$ cat config.mk
export PLATFORM = asap7
export DESIGN_NAME = me_search_engine_flat
export DESIGN_NICKNAME = d
export VERILOG_FILES = /design/src/rtl/me_search_engine_if.sv /design/src/rtl/me_search_engine.sv /design/src/flat_wrapper.sv
export SDC_FILE = /design/constraint.sdc
export NUM_CORES = 1
export LEC_CHECK = 0
export BUFFER_PORTS_ARGS = -buffer_cell BUFx4_ASAP7_75t_R
export CORE_MARGIN = 0.75
export CORE_UTILIZATION = 66
export CORNER = BC
export DETAILED_ROUTE_END_ITERATION = 12
export GPL_TIMING_DRIVEN = 0
export PLACE_DENSITY = 0.89
export SYNTH_ARGS = -nofsm -noshare
export SYNTH_HDL_FRONTEND = slang
export SYNTH_SLANG_ARGS = --single-unit
$ cat constraint.sdc
# times in ps, capacitances in fF
create_clock -name clock -period 635 [get_ports clock]
set_input_delay 63.5 -clock clock [delete_from_list [all_inputs] [get_ports clock]]
set_output_delay 63.5 -clock clock [all_outputs]
set_load 5 [all_outputs]
$ cat src/rtl/me_search_engine_if.sv
// Bus bundle for the full-search motion estimator: start request, reference and
// search memory read ports, and the result outputs.
// master = the estimator itself, slave = the environment (memories + requester).
interface me_search_engine_if #(
    parameter int PIX_W = 8,
    parameter int BLK   = 16,
    parameter int RANGE = 8
);
    localparam int WIN    = BLK + 2 * RANGE;
    localparam int AR_W   = $clog2(BLK * BLK);
    localparam int AS_W   = $clog2(WIN * WIN);
    localparam int DIST_W = PIX_W + $clog2(BLK * BLK);
    localparam int MV_W   = $clog2(RANGE + 1) + 1;

    logic                     start;
    logic [AR_W-1:0]          AddressR;
    logic [PIX_W-1:0]         R;
    logic [AS_W-1:0]          AddressS;
    logic [PIX_W-1:0]         S;
    logic [DIST_W-1:0]        BestDist;
    logic signed [MV_W-1:0]   motionX;
    logic signed [MV_W-1:0]   motionY;
    logic                     completed;

    modport master (
        input  start, R, S,
        output AddressR, AddressS, BestDist, motionX, motionY, completed
    );

    modport slave (
        output start, R, S,
        input  AddressR, AddressS, BestDist, motionX, motionY, completed
    );
endinterface

$ cat src/rtl/me_search_engine.sv
// Full-search block-matching motion estimator.
// For each displacement (dx,dy) in +/-RANGE (dy outer, dx inner) the BLKxBLK
// reference block is compared with the search window by SAD; the smallest SAD
// (earliest candidate on ties) and its vector are reported.
// Both memories have a one-cycle synchronous read latency, so each candidate
// takes BLK*BLK issue cycles, one drain cycle and one compare cycle.
// Optional macro EARLY_TERM_EN: abandon a candidate as soon as its partial SAD
// can no longer beat the best so far (results unchanged, latency shorter).
module me_search_engine #(
    parameter int PIX_W = 8,
    parameter int BLK   = 16,
    parameter int RANGE = 8
) (
    input  logic               clock,
    input  logic               reset,
    me_search_engine_if.master bus
);
    localparam int WIN    = BLK + 2 * RANGE;
    localparam int AR_W   = $clog2(BLK * BLK);
    localparam int AS_W   = $clog2(WIN * WIN);
    localparam int DIST_W = PIX_W + $clog2(BLK * BLK);
    localparam int MV_W   = $clog2(RANGE + 1) + 1;
    localparam int NCAND  = 2 * RANGE + 1;
    localparam int OFF_W  = $clog2(NCAND);
    localparam int RC_W   = $clog2(BLK);

    typedef enum logic [2:0] {
        ST_IDLE  = 3'd0,
        ST_RUN   = 3'd1,
        ST_DRAIN = 3'd2,
        ST_CMP   = 3'd3,
        ST_DONE  = 3'd4
    } state_t;

    state_t                 state_q, state_d;
    logic                   start_q, start_d;
    logic [RC_W-1:0]        row_q, row_d, col_q, col_d;
    // Candidate offsets kept as 0..2*RANGE; the signed vector is offset-RANGE.
    logic [OFF_W-1:0]       ox_q, ox_d, oy_q, oy_d;
    logic [AR_W-1:0]        addr_r_q, addr_r_d;
    logic [AS_W-1:0]        addr_s_q, addr_s_d;
    logic                   valid_q, valid_d;
    logic [DIST_W-1:0]      accum_q, accum_d;
    logic [DIST_W-1:0]      best_q, best_d;
    logic signed [MV_W-1:0] mvx_q, mvx_d, mvy_q, mvy_d;
    logic                   done_q, done_d;

    logic                   rise_s;
    logic                   last_pix_s;
    logic                   last_cand_s;
    logic                   et_hit_s;
    logic                   issue_s;
    logic signed [PIX_W:0]  diff_s;
    logic signed [PIX_W:0]  neg_s;
    logic [PIX_W-1:0]       abs_s;

    assign rise_s      = bus.start & ~start_q;
    assign last_pix_s  = (row_q == RC_W'(BLK - 1)) && (col_q == RC_W'(BLK - 1));
    assign last_cand_s = (ox_q == OFF_W'(NCAND - 1)) && (oy_q == OFF_W'(NCAND - 1));

`ifdef EARLY_TERM_EN
    // Partial SAD already at or above the best: this candidate cannot win.
    assign et_hit_s = (accum_q >= best_q);
`else
    assign et_hit_s = 1'b0;
`endif

    // Absolute pixel difference: signed PIX_W+1 subtract, PIX_W-bit magnitude.
    always_comb begin
        diff_s = $signed({1'b0, bus.R}) - $signed({1'b0, bus.S});
        neg_s  = -diff_s;
        abs_s  = diff_s[PIX_W] ? neg_s[PIX_W-1:0] : diff_s[PIX_W-1:0];
    end

    // Next-state logic of the scan controller.
    always_comb begin
        state_d = state_q;
        case (state_q)
            ST_IDLE: begin
                if (rise_s) state_d = ST_RUN;
                else        state_d = ST_IDLE;
            end
            ST_RUN: begin
                if (et_hit_s)        state_d = ST_CMP;
                else if (last_pix_s) state_d = ST_DRAIN;
                else                 state_d = ST_RUN;
            end
            ST_DRAIN: state_d = ST_CMP;
            ST_CMP: begin
                if (last_cand_s) state_d = ST_DONE;
                else             state_d = ST_RUN;
            end
            ST_DONE: begin
                if (rise_s) state_d = ST_RUN;
                else        state_d = ST_DONE;
            end
            default: state_d = ST_IDLE;
        endcase
    end

    // Datapath / output next values: address generation, accumulation, compare.
    always_comb begin
        start_d  = bus.start;
        valid_d  = (state_q == ST_RUN);
        row_d    = row_q;
        col_d    = col_q;
        ox_d     = ox_q;
        oy_d     = oy_q;
        addr_r_d = addr_r_q;
        addr_s_d = addr_s_q;
        best_d   = best_q;
        mvx_d    = mvx_q;
        mvy_d    = mvy_q;
        done_d   = done_q;
        issue_s  = 1'b0;

        // Data returned this cycle belongs to an address issued last cycle.
        if (valid_q) accum_d = accum_q + DIST_W'(abs_s);
        else         accum_d = accum_q;

        case (state_q)
            ST_IDLE, ST_DONE: begin
                if (rise_s) begin
                    best_d  = {DIST_W{1'b1}};
                    mvx_d   = {MV_W{1'b0}};
                    mvy_d   = {MV_W{1'b0}};
                    done_d  = 1'b0;
                    accum_d = {DIST_W{1'b0}};
                    ox_d    = {OFF_W{1'b0}};
                    oy_d    = {OFF_W{1'b0}};
                    row_d   = {RC_W{1'b0}};
                    col_d   = {RC_W{1'b0}};
                    issue_s = 1'b1;
                end else begin
                    issue_s = 1'b0;
                end
            end
            ST_RUN: begin
                if (et_hit_s) begin
                    issue_s = 1'b0;
                end else if (!last_pix_s) begin
                    if (col_q == RC_W'(BLK - 1)) begin
                        col_d = {RC_W{1'b0}};
                        row_d = row_q + RC_W'(1);
                    end else begin
                        col_d = col_q + RC_W'(1);
                    end
                    issue_s = 1'b1;
                end else begin
                    issue_s = 1'b0;
                end
            end
            ST_DRAIN: begin
                issue_s = 1'b0;
            end
            ST_CMP: begin
                // Strict compare keeps the earliest candidate on ties.
                if (accum_q < best_q) begin
                    best_d = accum_q;
                    mvx_d  = MV_W'(int'(ox_q) - RANGE);
                    mvy_d  = MV_W'(int'(oy_q) - RANGE);
                end else begin
                    best_d = best_q;
                end
                accum_d = {DIST_W{1'b0}};
                if (last_cand_s) begin
                    done_d = 1'b1;
                end else begin
                    if (ox_q == OFF_W'(NCAND - 1)) begin
                        ox_d = {OFF_W{1'b0}};
                        oy_d = oy_q + OFF_W'(1);
                    end else begin
                        ox_d = ox_q + OFF_W'(1);
                    end
                    row_d   = {RC_W{1'b0}};
                    col_d   = {RC_W{1'b0}};
                    issue_s = 1'b1;
                end
            end
            default: begin
                issue_s = 1'b0;
            end
        endcase

        // Addresses only move when a new pixel is issued; otherwise they hold.
        if (issue_s) begin
            addr_r_d = AR_W'(int'(row_d) * BLK + int'(col_d));
            addr_s_d = AS_W'((int'(oy_d) + int'(row_d)) * WIN + int'(ox_d) + int'(col_d));
        end else begin
            addr_r_d = addr_r_q;
            addr_s_d = addr_s_q;
        end
    end

    // State and datapath registers; asynchronous reset discards any search.
    always_ff @(posedge clock or posedge reset) begin
        if (reset) begin
            state_q  <= ST_IDLE;
            start_q  <= 1'b0;
            row_q    <= {RC_W{1'b0}};
            col_q    <= {RC_W{1'b0}};
            ox_q     <= {OFF_W{1'b0}};
            oy_q     <= {OFF_W{1'b0}};
            addr_r_q <= {AR_W{1'b0}};
            addr_s_q <= {AS_W{1'b0}};
            valid_q  <= 1'b0;
            accum_q  <= {DIST_W{1'b0}};
            best_q   <= {DIST_W{1'b1}};
            mvx_q    <= {MV_W{1'b0}};
            mvy_q    <= {MV_W{1'b0}};
            done_q   <= 1'b0;
        end else begin
            state_q  <= state_d;
            start_q  <= start_d;
            row_q    <= row_d;
            col_q    <= col_d;
            ox_q     <= ox_d;
            oy_q     <= oy_d;
            addr_r_q <= addr_r_d;
            addr_s_q <= addr_s_d;
            valid_q  <= valid_d;
            accum_q  <= accum_d;
            best_q   <= best_d;
            mvx_q    <= mvx_d;
            mvy_q    <= mvy_d;
            done_q   <= done_d;
        end
    end

    assign bus.AddressR  = addr_r_q;
    assign bus.AddressS  = addr_s_q;
    assign bus.BestDist  = best_q;
    assign bus.motionX   = mvx_q;
    assign bus.motionY   = mvy_q;
    assign bus.completed = done_q;
endmodule
$ cat src/flat_wrapper.sv
// flat-port wrapper written by rule: the top's interface ports become plain ports
module me_search_engine_flat 
#(
    parameter int PIX_W = 8,
    parameter int BLK   = 16,
    parameter int RANGE = 8
)
  (clock, reset, bus_start, bus_R, bus_S, bus_AddressR, bus_AddressS, bus_BestDist, bus_motionX, bus_motionY, bus_completed);
  me_search_engine_if #(.PIX_W(PIX_W), .BLK(BLK), .RANGE(RANGE)) bus_i ();
  input  logic clock;
  input  logic reset;
  input wire logic [$bits(bus_i.start)-1:0] bus_start;
  input wire logic [$bits(bus_i.R)-1:0] bus_R;
  input wire logic [$bits(bus_i.S)-1:0] bus_S;
  output wire logic [$bits(bus_i.AddressR)-1:0] bus_AddressR;
  output wire logic [$bits(bus_i.AddressS)-1:0] bus_AddressS;
  output wire logic [$bits(bus_i.BestDist)-1:0] bus_BestDist;
  output wire logic [$bits(bus_i.motionX)-1:0] bus_motionX;
  output wire logic [$bits(bus_i.motionY)-1:0] bus_motionY;
  output wire logic [$bits(bus_i.completed)-1:0] bus_completed;
  assign bus_i.start = bus_start;
  assign bus_i.R = bus_R;
  assign bus_i.S = bus_S;
  assign bus_AddressR = bus_i.AddressR;
  assign bus_AddressS = bus_i.AddressS;
  assign bus_BestDist = bus_i.BestDist;
  assign bus_motionX = bus_i.motionX;
  assign bus_motionY = bus_i.motionY;
  assign bus_completed = bus_i.completed;
  me_search_engine #(.PIX_W(PIX_W), .BLK(BLK), .RANGE(RANGE)) u_core (.clock(clock), .reset(reset), .bus(bus_i));
endmodule
==> results of run 1 <==
## worst register-to-register path, stage delays in order (launching register included)
cell         delay (ps)
DFFASRHQNx1          59
AND4x1               32
AND2x2               24
NAND2x1              15
OA21x2               22
AO21x1               15
BUFx3                20
BUFx2                28
OA21x2               21
OAI21x1              19
FAx1                 25
FAx1                 21
INVx1                13
FAx1                 22
AND2x2               20
AND2x2               20
AND4x1               25
XNOR2x2              22
AO21x1               13
## routing by layer
layer / share of wire (%) / GRT usage, % / vias to the layer above
M1: - / - / 2603
M2: 35 / 29.5 / 3806
M3: 52 / 26.8 / 487
M4: 11 / 2.58 / 58
M5: 2.2 / 2.80 / 0
M6: 0 / 0 / 0
M7: 0 / 0 / -
## per-stage QoR
step,power (mW),hold WS [ps],util (%),instance area [um^2]
2_1_floorplan,0.687,38.1,-,97.5
3_3_place_gp,0.748,40.6,76.7,106
3_5_place_dp,0.758,41.5,77.2,106
4_1_cts,0.882,18.0,78.6,108
5_1_grt,0.911,16.7,78.6,108
6_report,0.884,19.5,78.6,108
## registers in the layout, indices dropped and copies added, names as in the netlist, 3 cells and up
name	flops
u_core.accum_q	16
u_core.bus.AddressR	8
u_core.bus.AddressS	10
u_core.bus.BestDist	16
u_core.bus.motionX	5
u_core.bus.motionY	5
u_core.col_q	4
u_core.ox_q	5
u_core.oy_q	5
u_core.row_q	4
u_core.state_q	3
## report_power, final
group | switching [mW] | internal [mW] | total (mW)
sequential | 0.0309 | 0.207 | 0.238
combinational | 0.264 | 0.256 | 0.520
clock | 0.0729 | 0.0531 | 0.126
total | 0.368 | 0.516 | 0.884
## cells in the mapped netlist, drive strengths merged (9+ instances only)
cell type / count / share of area (%)
NOR2: 18 / 1.7
OR3: 39 / 3.6
AND3: 28 / 2.6
AO221: 9 / 1.4
INV: 102 / 4.8
BUF: 43 / 3.9
AO21: 63 / 5.9
AND2: 44 / 4.1
OR4: 13 / 1.4
XNOR2: 28 / 4.8
XOR2: 14 / 2.4
AOI21: 13 / 1.6
AO22: 11 / 1.6
OAI21: 13 / 1.6
NAND2: 50 / 4.7
OA21: 40 / 4.3
MAJ: 9 / 1.3
AND4: 12 / 1.3
DFFASRHQN: 84 / 34
## area by class of cell
class | count | area (um^2) | area share, %
multi-input combinational | 477 | 53.8 | 49.6
timing repair buffer | 59 | 6.46 | 5.96
tap | 86 | 2.51 | 2.31
clock buffer | 12 | 1.30 | 1.20
sequential | 84 | 31.8 | 29.4
inverter | 102 | 4.52 | 4.17
clock inverter | 4 | 0.583 | 0.538
tie | 84 | 3.67 | 3.39
buffer | 43 | 3.70 | 3.42
## cell families after synthesis
| logic type | after synthesis |
|---|---|
| AO/OA/AOI/OAI | 199 |
| XOR/XNOR | 42 |
| adder cells (fa/ha/maj) | 17 |
| buffers and inverters | 145 |
| flip-flops | 84 |
| other | 1 |
| AND/OR/NAND/NOR | 219 |
## final timing paths
kind / start / end / slack, ps / cells past startpoint
max: u_core.ox_q[0]$_DFF_PP0_ / u_core.bus.AddressS[9]$_DFFE_PP0P_ / 189 / 18
max in group asynchronous: reset / u_core.bus.BestDist[0]$_DFFE_PP1P_ / 524 / 3
min: bus_start / u_core.start_q$_DFF_PP0_ / 20 / 1
min in group asynchronous: reset / u_core.bus.motionY[0]$_DFFE_PP0P_ / 31 / 2
min reg2reg: u_core.bus.AddressR[0]$_DFFE_PP0P_ / u_core.bus.AddressR[0]$_DFFE_PP0P_ / 41 / 1
max reg2reg: u_core.ox_q[0]$_DFF_PP0_ / u_core.bus.AddressS[9]$_DFFE_PP0P_ / 189 / 18
==> results_dict.tcl, run 1 <==
set metrics [dict create \
    status "finished clean" \
    crit_arrival_ps 482 \
    fmax_mhz 2240 \
    seq_area_frac_synth_pct 33.9 \
    yosysUniqueCellTypes 48 \
    crit_fanout 10 \
    hp-class "in -> reg" \
    preCtsSetupSlack_ps 155 \
    synth_fa_ha_area_share_pct 3.00 \
    syn_area_um2 93.9 \
    max_slew_margin_pct 71.0 \
    required_ps 671 \
    diodes 0 \
    grt_pass1_vias 6470 \
    initial_core_util_pct 68.1 \
    drt-pass1-iter-count 6 \
    avgSynthCellArea_um2 0.133 \
    end_kind "register" \
    htreeDepth 3 \
    postCtsSetupBuffers 0 \
    path_class "reg -> reg" \
    rsz0062_at_grt "false" \
    powerDensity_nw_per_um2 8150 \
    yosys.area_share.simple_pct 21.4 \
    startpoint_type "register" \
    final_common_cell "INVx1" \
    via_count 6954 \
    placed_cells 935 \
    cts_made_buffers 9 \
    max_stage_delay_ps 59 \
    io_pins 64 \
    grt_overflow 0 \
    synth-seq-cells 84 \
    crit_family "simple AND/OR/NAND/NOR gates" \
    grt_max_degree 43 \
    cts.clk_slew.worst_paths_ps 18 \
    crit_chain "AND4x1 -> AND2x2 -> NAND2x1 -> OA21x2 -> AO21x1 -> BUFx3 -> BUFx2 -> OA21x2 -> OAI21x1 -> FAx1 -> FAx1 -> INVx1 -> FAx1 -> AND2x2 -> AND2x2 -> AND4x1 -> XNOR2x2 -> AO21x1" \
    routedWlPerCell_um 1.89 \
    syn2layout_area_growth_pct 15.4 \
    antenna_left 0 \
    gp_congestion 0.570 \
    drt_iter0_drc 122 \
    core_area_um2 138 \
    clock_sinks 84 \
    synth_comb_area_leader "compound AO/OA/AOI/OAI gates" \
    synth-compound-area-share_pct 25.7 \
    final_cell_mix "INVx1 (99), DFFASRHQNx1 (84), TIEHIx1 (84), BUFx4 (66), AO21x1 (62)" \
    path_buf_inv 3 \
    maxSlewViolCount 0 \
    synthCells 707 \
    chipWidth_um 13.4 \
    final.setup.tns_ps 0 \
    drc_errors 0 \
    tightestPinTransition_ps 92.9 \
    insertion_delay_ps 49 \
    wl_m2_um 626 \
    cts_max_path_buffers 2 \
    ys_warn_count 1 \
    synth-xor-area-share_pct 7.24 \
    hold_viol_final 0 \
    crit_slowest_cell "DFFASRHQNx1" \
    grt_use_total_pct 12.7 \
    cts_tree "built" \
    die_y_um 13.4 \
    wl_m4_um 206 \
    port_buffers 57 \
    postSynth.asyncResetShare_pct 100 \
    peakVddDrop_uv 3060 \
    layout_worst_path_cycle_share_pct 70.2 \
    m3_length_um 929 \
    drv_cap 0 \
    drt_wl_total_um 1800 \
    power.leakage_nw 63.1 \
    ctsHoldBuffers 0 \
    min_period_ps 446 \
    ys.flop_type "DFFASRHQNx1" \
    fin_ws_ps 189 \
    cts_root_buf "BUFx4" \
    via_per_inst 7.31 \
    stdcell_count 951 \
    die_area_um2 180 \
    nFillCells 689 \
    grt_pass1_wl_um 3000 \
    final_layout_size_suffix_gt1_share_pct 33.6 \
    hpwlAfterDp_um 1420 \
    ctsResizeCount 0 \
    nets 887 \
    num_rows 43 \
    setup_violations 0 \
    fin_skew_ps 4.45 \
]
No activity file was read; power rests on OpenSTA's default activity.
==> inputs of run 2 (changes only) <==
--- a/config.mk
+++ b/config.mk
@@ -5,13 +5,14 @@
 export SDC_FILE = /design/constraint.sdc
 export NUM_CORES = 1
 export LEC_CHECK = 0
+export ABC_AREA = 1
 export BUFFER_PORTS_ARGS = -buffer_cell BUFx4_ASAP7_75t_R
 export CORE_MARGIN = 0.75
-export CORE_UTILIZATION = 66
+export CORE_UTILIZATION = 61
 export CORNER = BC
 export DETAILED_ROUTE_END_ITERATION = 12
 export GPL_TIMING_DRIVEN = 0
-export PLACE_DENSITY = 0.89
+export PLACE_DENSITY = 0.83
 export SYNTH_ARGS = -nofsm -noshare
 export SYNTH_HDL_FRONTEND = slang
 export SYNTH_SLANG_ARGS = --single-unit
==> constraint.sdc (replaced) <==
# times in ps, capacitances in fF
create_clock -name clock -period 450 [get_ports clock]
set_input_delay 45 -clock clock [delete_from_list [all_inputs] [get_ports clock]]
set_output_delay 45 -clock clock [all_outputs]
set_load 5 [all_outputs]
==> results_dict.tcl, run 2 <==
set metrics [dict create \
    fin_skew_ps 3.27 \
    final_cell_mix "INVx1 (141), NOR2x1 (89), DFFASRHQNx1 (84), TIEHIx1 (84), BUFx4 (72)" \
    drt_iter0_drc 122 \
    maxSlewViolCount 0 \
    gp_congestion 0.578 \
    drc_errors 0 \
    crit_fanout 9 \
    yosysMostFrequentCell "INVx1" \
    synth-seq-cells 84 \
    power.leakage_nw 61.4 \
    tightestPinTransition_ps 111 \
    ctsHoldBuffers 1 \
    hp-class "in -> reg" \
    hpwlAfterDp_um 1420 \
    required_ps 486 \
    hold_viol_final 0 \
    syn2layout_area_growth_pct 16.1 \
    crit_arrival_ps 462 \
    synthCells 751 \
    postCtsSetupBuffers 0 \
    max_slew_margin_pct 65.3 \
    end_kind "register" \
    crit_chain "INVx2 -> AND3x1 -> BUFx2 -> NOR2x1 -> NOR2x1 -> INVx2 -> AO32x1 -> FAx1 -> FAx1 -> INVx1 -> FAx1 -> NAND2x1 -> NOR2x2 -> NAND3x1 -> XOR2x2 -> AO21x1" \
    clock_sinks 84 \
    seq_area_frac_synth_pct 34.0 \
    antenna_left 0 \
    avgSynthCellArea_um2 0.125 \
    via_count 6697 \
    final_cell_area_um2 109 \
    synth_top_area_share_pct 34.0 \
    io_pins 64 \
    wl_m2_um 630 \
    crit_slowest_cell "DFFASRHQNx1" \
    synthTopCellsByArea "DFFASRHQNx1 (34%), NOR2x1 (8.3%), AOI21x1 (7.2%)" \
    yosysUniqueCellTypes 39 \
    path_class "reg -> reg" \
    drv_cap 0 \
    wl_m4_um 166 \
    synth_top_area_cell "DFFASRHQNx1" \
    final_layout_size_suffix_gt1_share_pct 23.7 \
    status "finished clean" \
    grt_pass1_wl_um 2890 \
    htreeDepth 3 \
    port_buffers 63 \
    cts.clk_slew.worst_paths_ps 19 \
    grt_overflow 0 \
    cts_tree "built" \
    cts_root_buf "BUFx4" \
    max_stage_delay_ps 51 \
    cts_max_path_buffers 2 \
    min_period_ps 426 \
    nets 938 \
    rsz0062_at_grt "false" \
    drt-pass1-iter-count 4 \
    grt_use_total_pct 11.4 \
    num_rows 45 \
    core_area_um2 150 \
    grt_max_degree 34 \
    setup_violations 0 \
    fmax_mhz 2350 \
    peakVddDrop_uv 3650 \
    syn_area_um2 93.7 \
    chipWidth_um 13.9 \
    crit_path_frequent_cell "FAx1" \
    placed_area_um2 107 \
    powerDensity_nw_per_um2 11800 \
    cts_made_buffers 9 \
    drt_wl_total_um 1730 \
    ctsResizeCount 0 \
    diodes 0 \
    fin_hold_ws_ps 12.1 \
    initial_core_util_pct 62.4 \
    layout_worst_path_cycle_share_pct 94.7 \
    die_area_um2 193 \
    die_y_um 13.9 \
    synth.top_cells.by_count "INVx1 (142), NOR2x1 (89), DFFASRHQNx1 (84)" \
    grt_pass1_vias 6415 \
    via_per_inst 6.66 \
    ys.flop_type "DFFASRHQNx1" \
    ys_warn_count 1 \
    final.setup.tns_ps 0 \
    startpoint_type "register" \
    postSynth.asyncResetShare_pct 100 \
    final_common_cell "INVx1" \
    m3_length_um 896 \
    fin_util_pct 72.4 \
    insertion_delay_ps 49 \
    routedWlPerCell_um 1.72 \
]
## run 2: worst max-delay path, delay by kind of cell, from the launching register on
family	cells	cell delay (ps)
AND/OR/NAND/NOR	6	131
buffers and inverters	4	81
adder cells (fa/ha/maj)	3	67
AO/OA/AOI/OAI	2	51
flip-flops	1	51
XOR/XNOR	1	27
## run 2: through the flow
step	setup WS, ps	power (mW)	cells
after floorplan	65.7	0.997	834
after global placement	34.4	1.09	987
after detailed placement	31.9	1.11	989
after CTS	27.9	1.28	1006
after global routing	9.46	1.33	1006
final	24.0	1.28	1006
## run 2: logic make-up after synthesis
family	count (synthesis)	synth area share [%]
simple gates	263	26.6
compound gates	186	22.0
buf+inv	168	8.64
fa+ha+maj	12	2.30
xor+xnor	37	6.41
flops	84	34.0
other cells	1	0.0467
## run 2: worst paths after layout
path                                              startpoint                                  to  slack [ps]  depth (start not counted)
max                              u_core.state_q[1]$_DFF_PP0_  u_core.bus.AddressS[9]$_DFFE_PP0P_          24                         16
min                                                bus_start            u_core.start_q$_DFF_PP0_          12                          2
max reg2reg                      u_core.state_q[1]$_DFF_PP0_  u_core.bus.AddressS[9]$_DFFE_PP0P_          24                         16
min reg2reg                u_core.bus.motionY[1]$_DFFE_PP0P_   u_core.bus.motionY[1]$_DFFE_PP0P_          38                          1
max in group asynchronous                              reset  u_core.bus.BestDist[1]$_DFFE_PP1P_         351                          3
min in group asynchronous                              reset   u_core.bus.motionY[0]$_DFFE_PP0P_          18                          2
## run 2: per-layer routing
layer  part of all wire (%)  global-route usage, %  vias up
M1                        -                      -     2589
M3                       52                   24.1      402
M6                        0                      0        0
M7                        0                      0        -
M2                       36                   26.4     3656
M5                      1.9                   2.26        0
M4                      9.6                   2.70       50
## run 2: area by class of cell
class,instances,area [um^2]
Timing Repair Buffer,66,7.14
Sequential cell,84,31.8
Clock inverter,4,0.365
Tap cell,90,2.62
Multi-Input combinational cell,498,53.7
Inverter,150,6.77
Clock buffer,12,1.30
Fill cell,801,41.5
Buffer,18,1.34
Tie cell,84,3.67
## run 2: report_power, final
group / internal [mW] / leakage, nW / switching (mW)
clock network: 0.0745 / 1.28 / 0.100
registers: 0.266 / 9.16 / 0.0403
logic: 0.305 / 51.0 / 0.493
total: 0.646 / 61.4 / 0.633
==> inputs of run 3 (changes only) <==
--- a/config.mk
+++ b/config.mk
@@ -5,9 +5,8 @@
 export SDC_FILE = /design/constraint.sdc
 export NUM_CORES = 1
 export LEC_CHECK = 0
-export ABC_AREA = 1
 export BUFFER_PORTS_ARGS = -buffer_cell BUFx4_ASAP7_75t_R
-export CORE_MARGIN = 0.75
+export CORE_MARGIN = 0.5
 export CORE_UTILIZATION = 61
 export CORNER = BC
 export DETAILED_ROUTE_END_ITERATION = 12
==> results_dict.tcl, run 3 (synthesized netlist as in run 1, its figures left out) <==
set metrics [dict create \
    status "finished clean" \
    maxSlewViolCount 0 \
    via_per_inst 7.15 \
    fmax_mhz 2370 \
    grt_max_degree 38 \
    hold_viol_final 0 \
    min_period_ps 422 \
    required_ps 486 \
    cts.clk_slew.worst_paths_ps 18 \
    crit_arrival_ps 459 \
    num_rows 45 \
    cts_made_buffers 9 \
    nets 893 \
    diodes 0 \
    hp-class "in -> async" \
    die_area_um2 180 \
    power.leakage_nw 64.3 \
    rsz0062_at_grt "false" \
    final_common_cell "INVx1" \
    die_y_um 13.4 \
    core_area_um2 150 \
    grt_util_m3_pct 25.8 \
    tightestPinTransition_ps 93.2 \
    path_class "reg -> reg" \
    grt_use_total_pct 12.5 \
    placed_area_um2 107 \
    setup_violations 0 \
    fin_util_pct 72.9 \
    routedWlPerCell_um 1.83 \
    powerDensity_nw_per_um2 11600 \
    end_kind "register" \
    final_layout_size_suffix_gt1_share_pct 34.1 \
    hpwlAfterDp_um 1390 \
    htreeDepth 3 \
    grt_pass1_vias 6314 \
    drt_wl_total_um 1760 \
    r2r_setup_slack_ps 28 \
    initial_core_util_pct 62.7 \
    max_slew_margin_pct 70.9 \
    insertion_delay_ps 49 \
    gp_congestion 0.567 \
    port_buffers 57 \
    grt_overflow 0 \
    fin_skew_ps 3.28 \
    peakVddDrop_uv 4210 \
    ctsResizeCount 0 \
    cts_tree "built" \
    use_m4_pct 2.66 \
    chipWidth_um 13.4 \
    fin_hold_ws_ps 11.6 \
    clock_sinks 84 \
    antenna_left 0 \
    cts_root_buf "BUFx4" \
    startpoint_type "register" \
    drt-pass1-iter-count 4 \
    via_count 6868 \
    cts_max_path_buffers 2 \
    final_cell_area_um2 109 \
    drc_errors 0 \
    final_cell_mix "INVx1 (99), DFFASRHQNx1 (84), TIEHIx1 (84), BUFx4 (66), AO21x1 (62)" \
    grt_pass1_wl_um 2910 \
    syn2layout_area_growth_pct 16.2 \
    busiest_layer "M2" \
    drt_iter0_drc 144 \
    layout_worst_path_cycle_share_pct 93.9 \
    io_pins 64 \
    drv_cap 0 \
    crit_fanout 17 \
    use_m2_pct 29.8 \
]
[run 3: cell count changes in the layout (fill, tap and decap cells not counted), sizes merged, moves of 26 or more]
cell,previous run,this run
OAI21,46,13
OR3,0,39
INV,154,104
AOI21,58,13
BUF,96,122
NOR2,96,18
[run 3: metrics by stage]
| stage | power [mW] | TNS [ps] | setup slack (ps) | std cells |
|---|---|---|---|---|
| finish | 1.26 | 0 | 27.6 | 961 |
| global route | 1.30 | 0 | 13.8 | 961 |
| detailed placement | 1.07 | -50.3 | -14.4 | 939 |
| floorplan | 0.970 | 0 | 25.8 | 790 |
| CTS | 1.26 | 0 | 6.14 | 956 |
| global placement | 1.06 | -27.9 | -9.30 | 937 |
[run 3: routing by layer]
layer / vias to the layer above / wire (um)
M7: - / 0
M6: 0 / 0
M5: 0 / 31
M4: 40 / 170
M3: 417 / 922
M2: 3792 / 636
M1: 2619 / -
[run 3: final cells by class]
class	instances	area, um^2
well taps	90	2.62
clock buffers	14	1.79
fillers	790	40.5
clock inverters	2	0.175
flip-flops and latches	84	31.8
tie cells	84	3.67
inverters	102	4.52
multi-input cells	477	53.8
plain buffers	42	3.63
repair buffers	66	7.06
[run 3: worst max-delay path, stage by stage (launching register included)]
cell         delay (ps)
DFFASRHQNx1          53
AND4x1               30
AND2x2               23
NAND2x1              15
OA21x2               21
AO21x1               15
BUFx3                25
OA21x2               23
OAI21x1              18
FAx1                 24
FAx1                 21
INVx1                13
FAx1                 22
AND2x2               20
AND2x2               20
AND4x1               25
XNOR2x2              22
AO21x1               13
[run 3: worst paths after layout]
kind	from	end	cells after the start
max in group asynchronous	reset	u_core.bus.BestDist[1]$_DFFE_PP1P_	3
max	u_core.ox_q[1]$_DFF_PP0_	u_core.bus.AddressS[9]$_DFFE_PP0P_	17
min	reset	u_core.bus.motionX[4]$_DFFE_PP0P_	2
min in group clock	bus_start	u_core.start_q$_DFF_PP0_	2
max reg2reg	u_core.ox_q[1]$_DFF_PP0_	u_core.bus.AddressS[9]$_DFFE_PP0P_	17
min reg2reg	u_core.bus.AddressR[0]$_DFFE_PP0P_	u_core.bus.AddressR[0]$_DFFE_PP0P_	1
[run 3: where the power goes]
part | switching (mW) | leakage (nW) | internal [mW]
clock | 0.0965 | 1.58 | 0.100
sequential | 0.0434 | 9.33 | 0.292
combinational | 0.368 | 53.4 | 0.361
[run 3: timing repair]
action | CTS | global route
hold buffers | 1 | 0
endpoints found under the hold margin | 1 | 0
setup buffers | 0 | 6
endpoints found under the setup margin | 0 | 2
